<file path="config.mk">
export PLATFORM = ihp-sg13g2
export DESIGN_NAME = adc_mon
export DESIGN_NICKNAME = d
export VERILOG_FILES = /design/src/rtl/adc_mon.sv
export SDC_FILE = /design/constraint.sdc
export NUM_CORES = 1
export LEC_CHECK = 0
export BUFFER_PORTS_ARGS = -buffer_cell sg13g2_buf_2
export CORE_MARGIN = 30
export CORE_UTILIZATION = 45
export DETAILED_ROUTE_END_ITERATION = 10
export PLACE_DENSITY = 0.64
export RECOVER_POWER = 50
export SYNTH_ARGS = -nofsm -noshare
export SYNTH_HDL_FRONTEND = slang
export SYNTH_SLANG_ARGS = --single-unit
</file>
<file path="constraint.sdc">
create_clock -name clk -period 9.15 [get_ports clk]
set_clock_uncertainty 0.15 [all_clocks]
set_input_delay 0.4575 -clock clk [delete_from_list [all_inputs] [get_ports clk]]
set_output_delay 0.4575 -clock clk [all_outputs]
set_load 0.02 [all_outputs]
</file>
<file path="src/rtl/adc_mon.sv">
// ADC window monitor: per-channel debounced window faults, sticky alarm,
// cut permit, snapshot and min/max peak capture behind a 16-bit register map.
module adc_mon #(
  parameter logic [15:0] BAR       = 16'h0000,
  parameter logic [15:0] MASK      = 16'h003F,
  parameter int unsigned ADC_WIDTH = 10,
  parameter int unsigned CHANNELS  = 8,
  parameter int unsigned DB_WIDTH  = 8,
  localparam int unsigned CH_W     = (CHANNELS > 1) ? $clog2(CHANNELS) : 1
) (
  input  logic                 clk,
  input  logic                 aclr,
  input  logic                 sclr,
  input  logic [15:0]          rdaddr,
  input  logic [15:0]          wraddr,
  input  logic [1:0]           be,
  input  logic                 write,
  input  logic [15:0]          wrdata,
  output logic [15:0]          rddata,
  input  logic                 smp_valid,
  input  logic [CH_W-1:0]      smp_ch,
  input  logic [ADC_WIDTH-1:0] smp_data,
  input  logic                 smp_err,
  output logic                 cut_permit,
  output logic                 alarm,
  output logic                 irq
);

  localparam int unsigned CW = DB_WIDTH + 1;

  logic [ADC_WIDTH-1:0] r_low, r_high;
  logic [DB_WIDTH-1:0]  r_debounce;
  logic [CHANNELS-1:0]  r_ch_ena, r_fault;
  logic                 r_fb_ena, r_soft_permit, r_irq_ena, r_alarm;
  logic [DB_WIDTH-1:0]  r_cnt       [CHANNELS];
  logic [ADC_WIDTH-1:0] r_last_data [CHANNELS];
  logic [ADC_WIDTH-1:0] r_snap_data [CHANNELS];
  logic [ADC_WIDTH-1:0] r_min       [CHANNELS];
  logic [ADC_WIDTH-1:0] r_max       [CHANNELS];
  logic [CHANNELS-1:0]  r_last_err, r_snap_err;

  logic [15:0]          w_rd_loc, w_wr_loc, w_rd_val;
  logic                 w_rd_hit, w_wr_hit, w_acc, w_oow, w_fault_en;
  logic                 w_wr_ctrl, w_wr_stat, w_snap, w_pclr, w_alarm_set, w_alarm_clr;
  logic [CHANNELS-1:0]  w_take;

  function automatic logic [15:0] f_merge(input logic [15:0] old_v, input logic [15:0] new_v,
                                          input logic [1:0] lanes);
    f_merge = {lanes[1] ? new_v[15:8] : old_v[15:8], lanes[0] ? new_v[7:0] : old_v[7:0]};
  endfunction

  assign w_rd_hit    = (rdaddr & ~MASK) == BAR;
  assign w_wr_hit    = write && ((wraddr & ~MASK) == BAR);
  assign w_rd_loc    = rdaddr & MASK;
  assign w_wr_loc    = wraddr & MASK;
  assign w_wr_ctrl   = w_wr_hit && (w_wr_loc == 16'h0010);
  assign w_wr_stat   = w_wr_hit && (w_wr_loc == 16'h0012);
  assign w_snap      = w_wr_ctrl && be[0] && wrdata[0];
  assign w_pclr      = w_wr_ctrl && be[0] && wrdata[3];
  assign w_acc       = smp_valid && (32'(smp_ch) < CHANNELS);
  assign w_oow       = smp_err || (smp_data < r_low) || (smp_data > r_high);
  assign w_fault_en  = |(r_fault & r_ch_ena);
  assign w_alarm_set = r_fb_ena && w_fault_en;
  assign w_alarm_clr = w_wr_stat && be[0] && wrdata[1];

  assign cut_permit = r_soft_permit && (!r_fb_ena || !w_fault_en);
  assign alarm      = r_alarm;
  assign irq        = r_alarm && r_irq_ena;

  // one-hot channel select for the accepted sample
  always_comb begin
    w_take = '0;
    for (int n = 0; n < CHANNELS; n++) w_take[n] = w_acc && (smp_ch == CH_W'(n));
  end

  // read decode
  always_comb begin
    w_rd_val = '0;
    if (w_rd_hit) begin
      case (w_rd_loc)
        16'h0010: w_rd_val = {11'd0, r_irq_ena, 1'b0, r_soft_permit, r_fb_ena, 1'b0};
        16'h0012: begin
          w_rd_val[0]             = !cut_permit;
          w_rd_val[1]             = r_alarm;
          w_rd_val[8 +: CHANNELS] = r_fault;
        end
        16'h0014: w_rd_val = 16'(r_low);
        16'h0016: w_rd_val = 16'(r_high);
        16'h0018: w_rd_val = 16'(r_debounce);
        16'h001A: w_rd_val = 16'(r_ch_ena);
        default:  w_rd_val = '0;
      endcase
      for (int n = 0; n < CHANNELS; n++) begin
        if (w_rd_loc == 16'(2 * n)) begin
          w_rd_val     = 16'(r_snap_data[n]);
          w_rd_val[15] = r_snap_err[n];
        end
        if (w_rd_loc == 16'(32 + 2 * n)) w_rd_val = 16'(r_min[n]);
        if (w_rd_loc == 16'(48 + 2 * n)) w_rd_val = 16'(r_max[n]);
      end
    end
  end

  always_ff @(posedge clk or posedge aclr) begin
    if (aclr) begin
      r_low <= '0; r_high <= '1; r_debounce <= '0; r_ch_ena <= '1;
      r_fb_ena <= 1'b0; r_soft_permit <= 1'b1; r_irq_ena <= 1'b0; r_alarm <= 1'b0;
      r_fault <= '0; r_last_err <= '0; r_snap_err <= '0; rddata <= '0;
      for (int n = 0; n < CHANNELS; n++) begin
        r_cnt[n] <= '0; r_last_data[n] <= '0; r_snap_data[n] <= '0;
        r_min[n] <= '1; r_max[n] <= '0;
      end
    end else if (sclr) begin
      r_low <= '0; r_high <= '1; r_debounce <= '0; r_ch_ena <= '1;
      r_fb_ena <= 1'b0; r_soft_permit <= 1'b1; r_irq_ena <= 1'b0; r_alarm <= 1'b0;
      r_fault <= '0; r_last_err <= '0; r_snap_err <= '0; rddata <= '0;
      for (int n = 0; n < CHANNELS; n++) begin
        r_cnt[n] <= '0; r_last_data[n] <= '0; r_snap_data[n] <= '0;
        r_min[n] <= '1; r_max[n] <= '0;
      end
    end else begin
      rddata <= w_rd_val;
      if (w_wr_hit && (w_wr_loc == 16'h0014)) r_low      <= ADC_WIDTH'(f_merge(16'(r_low), wrdata, be));
      if (w_wr_hit && (w_wr_loc == 16'h0016)) r_high     <= ADC_WIDTH'(f_merge(16'(r_high), wrdata, be));
      if (w_wr_hit && (w_wr_loc == 16'h0018)) r_debounce <= DB_WIDTH'(f_merge(16'(r_debounce), wrdata, be));
      if (w_wr_hit && (w_wr_loc == 16'h001A)) r_ch_ena   <= CHANNELS'(f_merge(16'(r_ch_ena), wrdata, be));
      if (w_wr_ctrl && be[0]) begin
        r_fb_ena      <= wrdata[1];
        r_soft_permit <= wrdata[2];
        r_irq_ena     <= wrdata[4];
      end
      // set has priority over the W1C clear
      if (w_alarm_set)      r_alarm <= 1'b1;
      else if (w_alarm_clr) r_alarm <= 1'b0;
      // snapshot takes LAST as it stood before any same-cycle sample
      if (w_snap) begin
        r_snap_err <= r_last_err;
        for (int n = 0; n < CHANNELS; n++) r_snap_data[n] <= r_last_data[n];
      end
      for (int n = 0; n < CHANNELS; n++) begin
        if (w_take[n]) begin
          r_last_data[n] <= smp_data;
          r_last_err[n]  <= smp_err;
          if (w_oow) begin
            r_cnt[n] <= (&r_cnt[n]) ? r_cnt[n] : r_cnt[n] + DB_WIDTH'(1);
            if ((CW'(r_cnt[n]) + CW'(1)) >= CW'(r_debounce)) r_fault[n] <= 1'b1;
          end else begin
            r_cnt[n]   <= '0;
            r_fault[n] <= 1'b0;
          end
        end
        if (w_take[n] && !smp_err) begin
          r_min[n] <= (w_pclr || (smp_data < r_min[n])) ? smp_data : r_min[n];
          r_max[n] <= (w_pclr || (smp_data > r_max[n])) ? smp_data : r_max[n];
        end else if (w_pclr) begin
          r_min[n] <= '1;
          r_max[n] <= '0;
        end
      end
    end
  end

endmodule

</file>
==> impl_results.md, run 1 <==
* Min-delay src: r_last_data[32]$_DFFE_PP0P_
* Largest family of logic cells by synthesized area: simple AND/OR/NAND/NOR gates
* Initial Utilization at 0.454
* Leading area contributor after synthesis: dfrbpq_1
* Post-synthesis mux area share at 0.0215
* Nets at 3712
* Mapped Area at 51600 sq um
* Critical Path Start: wraddr[10]
* Max-cap viol count at 0
* Tap cells at 0
* Worst Setup Path Type: in2reg
* Postcts setup bufs at 0
* Clock Pin Slew Worst Setup and Hold Paths at 20 ps
* Final Hold Vio Count at 0
* # IOs at 88
* Max clock buf depth at 3
* Routed WL at approximately 140000 um
* Critical Path RT at about 9200 ps
* Syn avg cell area at around 15 sq um
* WP data arrival at 3420 ps
* CTS Buf Count at 75
* F_max at 299 MHz
* Inst Count DP at 3566
* Slew @ Worst Pin at 850 ps
* Post-synth top cells: 464 x dfrbpq_1, 429 x nand2_1, 322 x nor2_1
* Vias in the first global route at 25426
* Row Count at 89
* Vias post-DR at 26538
* Antenna violations before repair at 1
* Top-count cell post-synth: dfrbpq_1
* #FFs+latches synth at approximately 460
* Synth area leaders: dfrbpq_1 44%, nand2_1 6.0%, a21oi_1 5.3%
* First-pass GRT wire length at ~200000 um
* Clk sinks at approximately 460
* Cells after synthesis at 3556
* Period minus WS final at 3350 ps
* Compound-gate portion of the synthesized area at 0.197
* Fin worst setup slack at 5800 ps
* Sequential area share after synthesis at 0.441
* Critical path fanouts, max at 8
* Core box area at 114000 sq um
* Synth cell types at 40
* Worst IR drop on VDD at 0.00363 V
* First-pass iteration count of the detailed router at 5
* Ys Warns at 1
* Root Driver: buf_16
* Xor/xnor share of the synthesized area at 0.0110
* Clock Latency Late Sink at 350 ps
* CTS tree: done
* GPL Wtd Cong at 0.597
* Drt wl/cell at around 39 um
* Critical Path End Type: register
* Height of the die at 399 um
* CTS HTree Levels at 4
* Critical path launch point type: primary input
* Area Overhead vs Synth at 5.00%
* Count of pins over their slew limit at 0
* Unrepaired setup endpoints after global routing: no
* Pins over their fanout limit at 1
* DPL Wire Length at 111000 um
* Post_cts resized at 0
* Hold_buf cts at 0
* Non-filler instance count after layout at approximately 3600
* Hold/Removal Path Class: reg2reg
* Static Leak at 3.97 uW
* Fillers at 6734
* Endpoints failing setup at 0
* Die ar. at 159000 sq um
* Failing checks: fanout limit
* Setup TNS at 0 ps
* Top FF cell, synth: dfrbpq_1
* Slew HR at 0.661
* Synth top area share at 0.441
* Origin of the critical flop-to-flop path: r_high[6]$_DFFE_PP1P_
* Layout cell share with drive strength beyond 1 at 0.0510
* Post-route DRC at 0
* Post-synthesis simple-gate area fraction at 0.222
* Placement Setup Slack at between 5000 and 6000 ps
* Final ANT Viol Nets at 0
* GR Overflow Total at 0
* Drt via density at approximately 7.3
* Final period util at 0.366
* Die Width at 399 um
* Number of buffers added on ports at 81
* Largest net degree at the start of global routing at 17
* Syn Nets at 3625
* Starting DRT DRC Count at 2322
* Overall Global Routing Usage at 0.114
* Pwr Density at about 93 nW/um^2
* Status: finished with violations
worst max-delay path: stages:
cell	delay, ps
buf_2	60
nor4_1	160
nand4_1	320
nor4_1	680
buf_1	300
nand2_2	250
nand2_2	170
buf_1	270
buf_1	230
a21oi_1	120
buf_1	220
mux2_1	170
routing by layer:
| metal | GRT usage | vias up | routed length [um] |
|---|---|---|---|
| Metal4 | 0.0125 | 85 | 11500 |
| Metal3 | 0.194 | 1279 | 67100 |
| Metal5 | 0.00209 | - | 1270 |
| Metal1 | - | 12597 | - |
| Metal2 | 0.254 | 12577 | 62800 |
state kept, by name, summed over array words and instances, names as in the netlist:
signal and count:
r_soft_permit 1, r_snap_err 8, rddata 16, r_cnt 64
r_last_data 80, alarm 1, r_max 80, r_low 10
r_debounce 8, r_ch_ena 8, r_fault 8, r_last_err 8
r_irq_ena 1, r_min 80, r_fb_ena 1, r_high 10
r_snap_data 80
metrics by stage:
stage               hold WS, ps  area (sq um)  total power (uW)   util
floorplan                   115         51600              3070      -
global placement            133         50500              3080  0.445
detailed placement          137         50500              3090  0.445
CTS                         130         54200              5010  0.477
global route               82.5         54100              5110  0.476
finish                      126         54100              5020  0.476
area by class of cell:
type	count	area [sq um]	area share
multi-input combinational	2450	23300	0.430
sequential	464	22700	0.420
clock buffer	81	3670	0.0679
timing repair buffer	438	3280	0.0606
inverter	214	1190	0.0220
antenna	1	5.44	0.000101
cells by family after synthesis:
logic type      after synthesis
simple gates               1359
compound gates              991
buf+inv                     642
flops                       464
mux                          61
xor+xnor                     39
placed cells by master, fill, tap and decap left out, types with 61 or more instances in the layout:
cell	instances
nor2_1	322
nand3_1	65
nand2_1	429
nor3_1	94
nor2b_1	68
a22oi_1	213
a221oi_1	71
buf_16	81
a21oi_1	304
a21o_1	100
dfrbpq_1	464
inv_1	206
o21ai_1	298
buf_1	380
nand2b_1	114
mux2_1	61
where the power goes:
group	internal [uW]	total [uW]	switching, uW
sequential	2780	2810	24.8
combinational	76.5	263	186
clock	1290	1950	658
total	4150	5020	869
final timing paths:
path / to / slack [ps] / depth (start not counted)
worst max-delay path: r_max[14]$_DFFE_PP0P_ / 5800 / 12
worst min-delay path: r_snap_data[32]$_DFFE_PP0P_ / 130 / 2
worst max register to register: r_fault[4]$_DFFE_PP0P_ / 6480 / 13
worst min register to register: r_snap_data[32]$_DFFE_PP0P_ / 130 / 2
max in group asynchronous: r_max[56]$_DFFE_PP0P_ / 6470 / 10
min in group asynchronous: r_snap_data[54]$_DFFE_PP0P_ / 380 / 2
(Power assumes the default switching activity.)
==> inputs of run 2 (changes only) <==
--- a/config.mk
+++ b/config.mk
@@ -9,7 +9,7 @@
 export CORE_MARGIN = 30
 export CORE_UTILIZATION = 45
 export DETAILED_ROUTE_END_ITERATION = 10
-export PLACE_DENSITY = 0.64
+export PLACE_DENSITY = 0.61
 export RECOVER_POWER = 50
 export SYNTH_ARGS = -nofsm -noshare
 export SYNTH_HDL_FRONTEND = slang
==> constraint.sdc (replaced) <==
create_clock -name clk -period 3.5 [get_ports clk]
set_clock_uncertainty 0.15 [all_clocks]
set_input_delay 0.175 -clock clk [delete_from_list [all_inputs] [get_ports clk]]
set_output_delay 0.175 -clock clk [all_outputs]
set_load 0.02 [all_outputs]
==> run 2 against run 1 <==
The flow still finishes with violations (fanout limit). Combinational power grew to 2.7 times the previous value. Via count is 4.5% higher. Sequential share of layout area decreased by 0.41 points. Critical path depth up 2. Flip-flop and latch count stayed put. Register-to-register slack got worse by 5200 ps. Die area stayed put. Setup slack got worse by 5000 ps. Total power rose to 2.6 times the previous value. Cell count is 1.1% higher. Clock power grew to 2.6 times the previous value. First-iteration DRC count up 8.7%. Largest cell class unchanged.
==> impl_results.md, run 2 (synthesis results as in run 1) <==
* Nets at 3754 (+1.1%)
* Root Driver: buf_16
* Area of the multi-input gates at 23300 sq um (about the same)
* Post_cts resized at 0 (unchanged)
* Row Count at 89 (unchanged)
* Worst Setup Path Type: in2reg
* Period minus WS final at around 2700 ps
* WP data arrival at 2730 ps (-690 ps)
* Most frequent cells in the layout: 464 x dfrbpq_1, 429 x nand2_1, 390 x buf_1, 322 x nor2_1, 304 x a21oi_1
* Critical Path End Type: register
* Die ar. at 159000 sq um (unchanged)
* Fillers at 6660 (-1.1%)
* Die Width at 399 um (unchanged)
* Hold/Removal Path Class: in2reg
* Initial Utilization at 0.454 (unchanged)
* GR Overflow Total at 0 (unchanged)
* Critical Path Start: smp_data[0]
* Critical path launch point type: primary input
* Min-Delay Endpoint: r_min[9]$_DFFE_PP1P_
* Vias post-DR at 27721 (+4.5%)
* DPL Wire Length at 118000 um (+6.1%)
* Failing checks: fanout limit
* Status: finished with violations
* Max clock buf depth at 3 (unchanged)
* # IOs at 88 (unchanged)
* Max-cap viol count at 0 (unchanged)
* Post-route DRC at 0 (unchanged)
* Antenna Diode Count at 0 (-1)
* Drt wl/cell at 40.3 um (+3.1%)
* Count of pins over their slew limit at 0 (unchanged)
* First-pass GRT wire length at 213000 um (+4.1%)
* CTS tree: done
* Final Hold Vio Count at 0 (unchanged)
* Static Leak at 3.96 uW (-0.30%)
* Clock Latency Late Sink at 340 ps (about the same)
* Worst hold path depth at 3 (+1)
* Antenna violations before repair at 0 (-1)
* Layout cell share with drive strength beyond 1 at 0.0531 (+0.00213)
* First-pass iteration count of the detailed router at 5 (unchanged)
* Number of buffers added on ports at 81 (unchanged)
* Starting DRT DRC Count at 2524 (+8.7%)
* Overall Global Routing Usage at 0.119 (+0.00466)
* Setup TNS at 0 ps (unchanged)
* Pwr Density at 241 nW/um^2 (+160%)
* R2R depth at 10 (-3)
* Slew HR at 0.714 (+0.0530)
* Routed WL at 149000 um (+4.2%)
* CTS HTree Levels at 4 (unchanged)
* Commonest non-fill, non-tap cell in the layout: dfrbpq_1
* Tap cells at 0 (unchanged)
* Origin of the critical flop-to-flop path: r_low[4]$_DFFE_PP0P_
* Storage cell area at 22700 sq um (unchanged)
* Area Overhead vs Synth at 6.04%
* CTS Buf Count at 75 (unchanged)
* Critical Path RT at 3570 ps (-5650 ps)
* Pins over their fanout limit at 1 (unchanged)
* Clk sinks at 464 (unchanged)
* Critical path fanouts, max at 8 (unchanged)
* GPL Wtd Cong at 0.611 (+2.3%)
* Worst reg2reg endpoint: r_cnt[25]$_DFFE_PP0P_
* Height of the die at 399 um (unchanged)
* Largest net degree at the start of global routing at 17 (unchanged)
* Clock Pin Slew Worst Setup and Hold Paths at 30 ps (about the same)
* Final period util at 0.762
* Worst IR drop on VDD at 0.0215 V (+490%)
* R2R Setup Slk at 1260 ps (-5220 ps)
* Final core utilization at 0.481 (+0.00471)
* Slew @ Worst Pin at 717 ps (-133 ps)
* F_max at 375 MHz
* Core box area at 114000 sq um (unchanged)
* Min-delay src: smp_data[9]
* Unrepaired setup endpoints after global routing: no
* Vias in the first global route at 25989 (+2.2%)
* Final ANT Viol Nets at 0 (unchanged)
* Endpoints failing setup at 0 (unchanged)
* Drt via density at 7.51 (+3.3%)
[run 2: power breakdown]
group | switching (uW) | internal, uW | total (uW)
Sequential | 68.8 | 7280 | 7350
Combinational | 495 | 214 | 710
Clock | 1730 | 3360 | 5090
[run 2: what timing repair did]
action,in CTS,in global routing
hold buffers,23,0
endpoints found under the hold margin,50,0
setup buffers,0,0
[run 2: worst max path at each step]
stage	endpoint	slack, ps
after floorplan	alarm$_DFFE_PP0P_	970
after global placement	r_snap_data[70]$_DFFE_PP0P_	780
after detailed placement	r_snap_err[3]$_DFFE_PP0P_	750
after CTS	r_min[57]$_DFFE_PP1P_	940
after global routing	r_max[67]$_DFFE_PP0P_	780
final	r_min[55]$_DFFE_PP1P_	830
[run 2: metal layers]
metal / up-vias / routed length (um) / part of all wire / GRT usage
Metal5: - / 3750 / 0.025 / 0.00804
Metal3: 1735 / 67500 / 0.45 / 0.196
Metal1: 12674 / - / - / -
Metal2: 13131 / 64100 / 0.43 / 0.266
Metal4: 181 / 13300 / 0.089 / 0.0105
[run 2: final cells by class]
| cell class | count | share of cell area |
|---|---|---|
| Clock buffer | 81 | 0.0672 |
| Sequential cell | 464 | 0.416 |
| Inverter | 214 | 0.0218 |
| Multi-Input combinational cell | 2450 | 0.426 |
| Timing Repair Buffer | 480 | 0.0697 |
[run 2: critical path, stage by stage]
cell and delay (ps):
dlygate4sd3_1 360, buf_2 210, buf_1 360, buf_1 220, nor2_1 70, a221oi_1 200, nor3_1 70, o21ai_1 130
nand2_1 90, a221oi_1 150, o21ai_1 90, a21oi_2 180, buf_1 220, mux2_1 200
[run 2: through the flow]
stage               hold WS [ps]  instances  setup slack [ps]  power [uW]  cell area, sq um
global route                62.7       3689               783       13400             54700
CTS                         54.8       3689               941       13100             54700
floorplan                    115       3556               972        7890             51600
global placement             137       3585               779        8060             50700
detailed placement           140       3585               753        8080             50700
finish                      93.3       3689               832       13200             54700
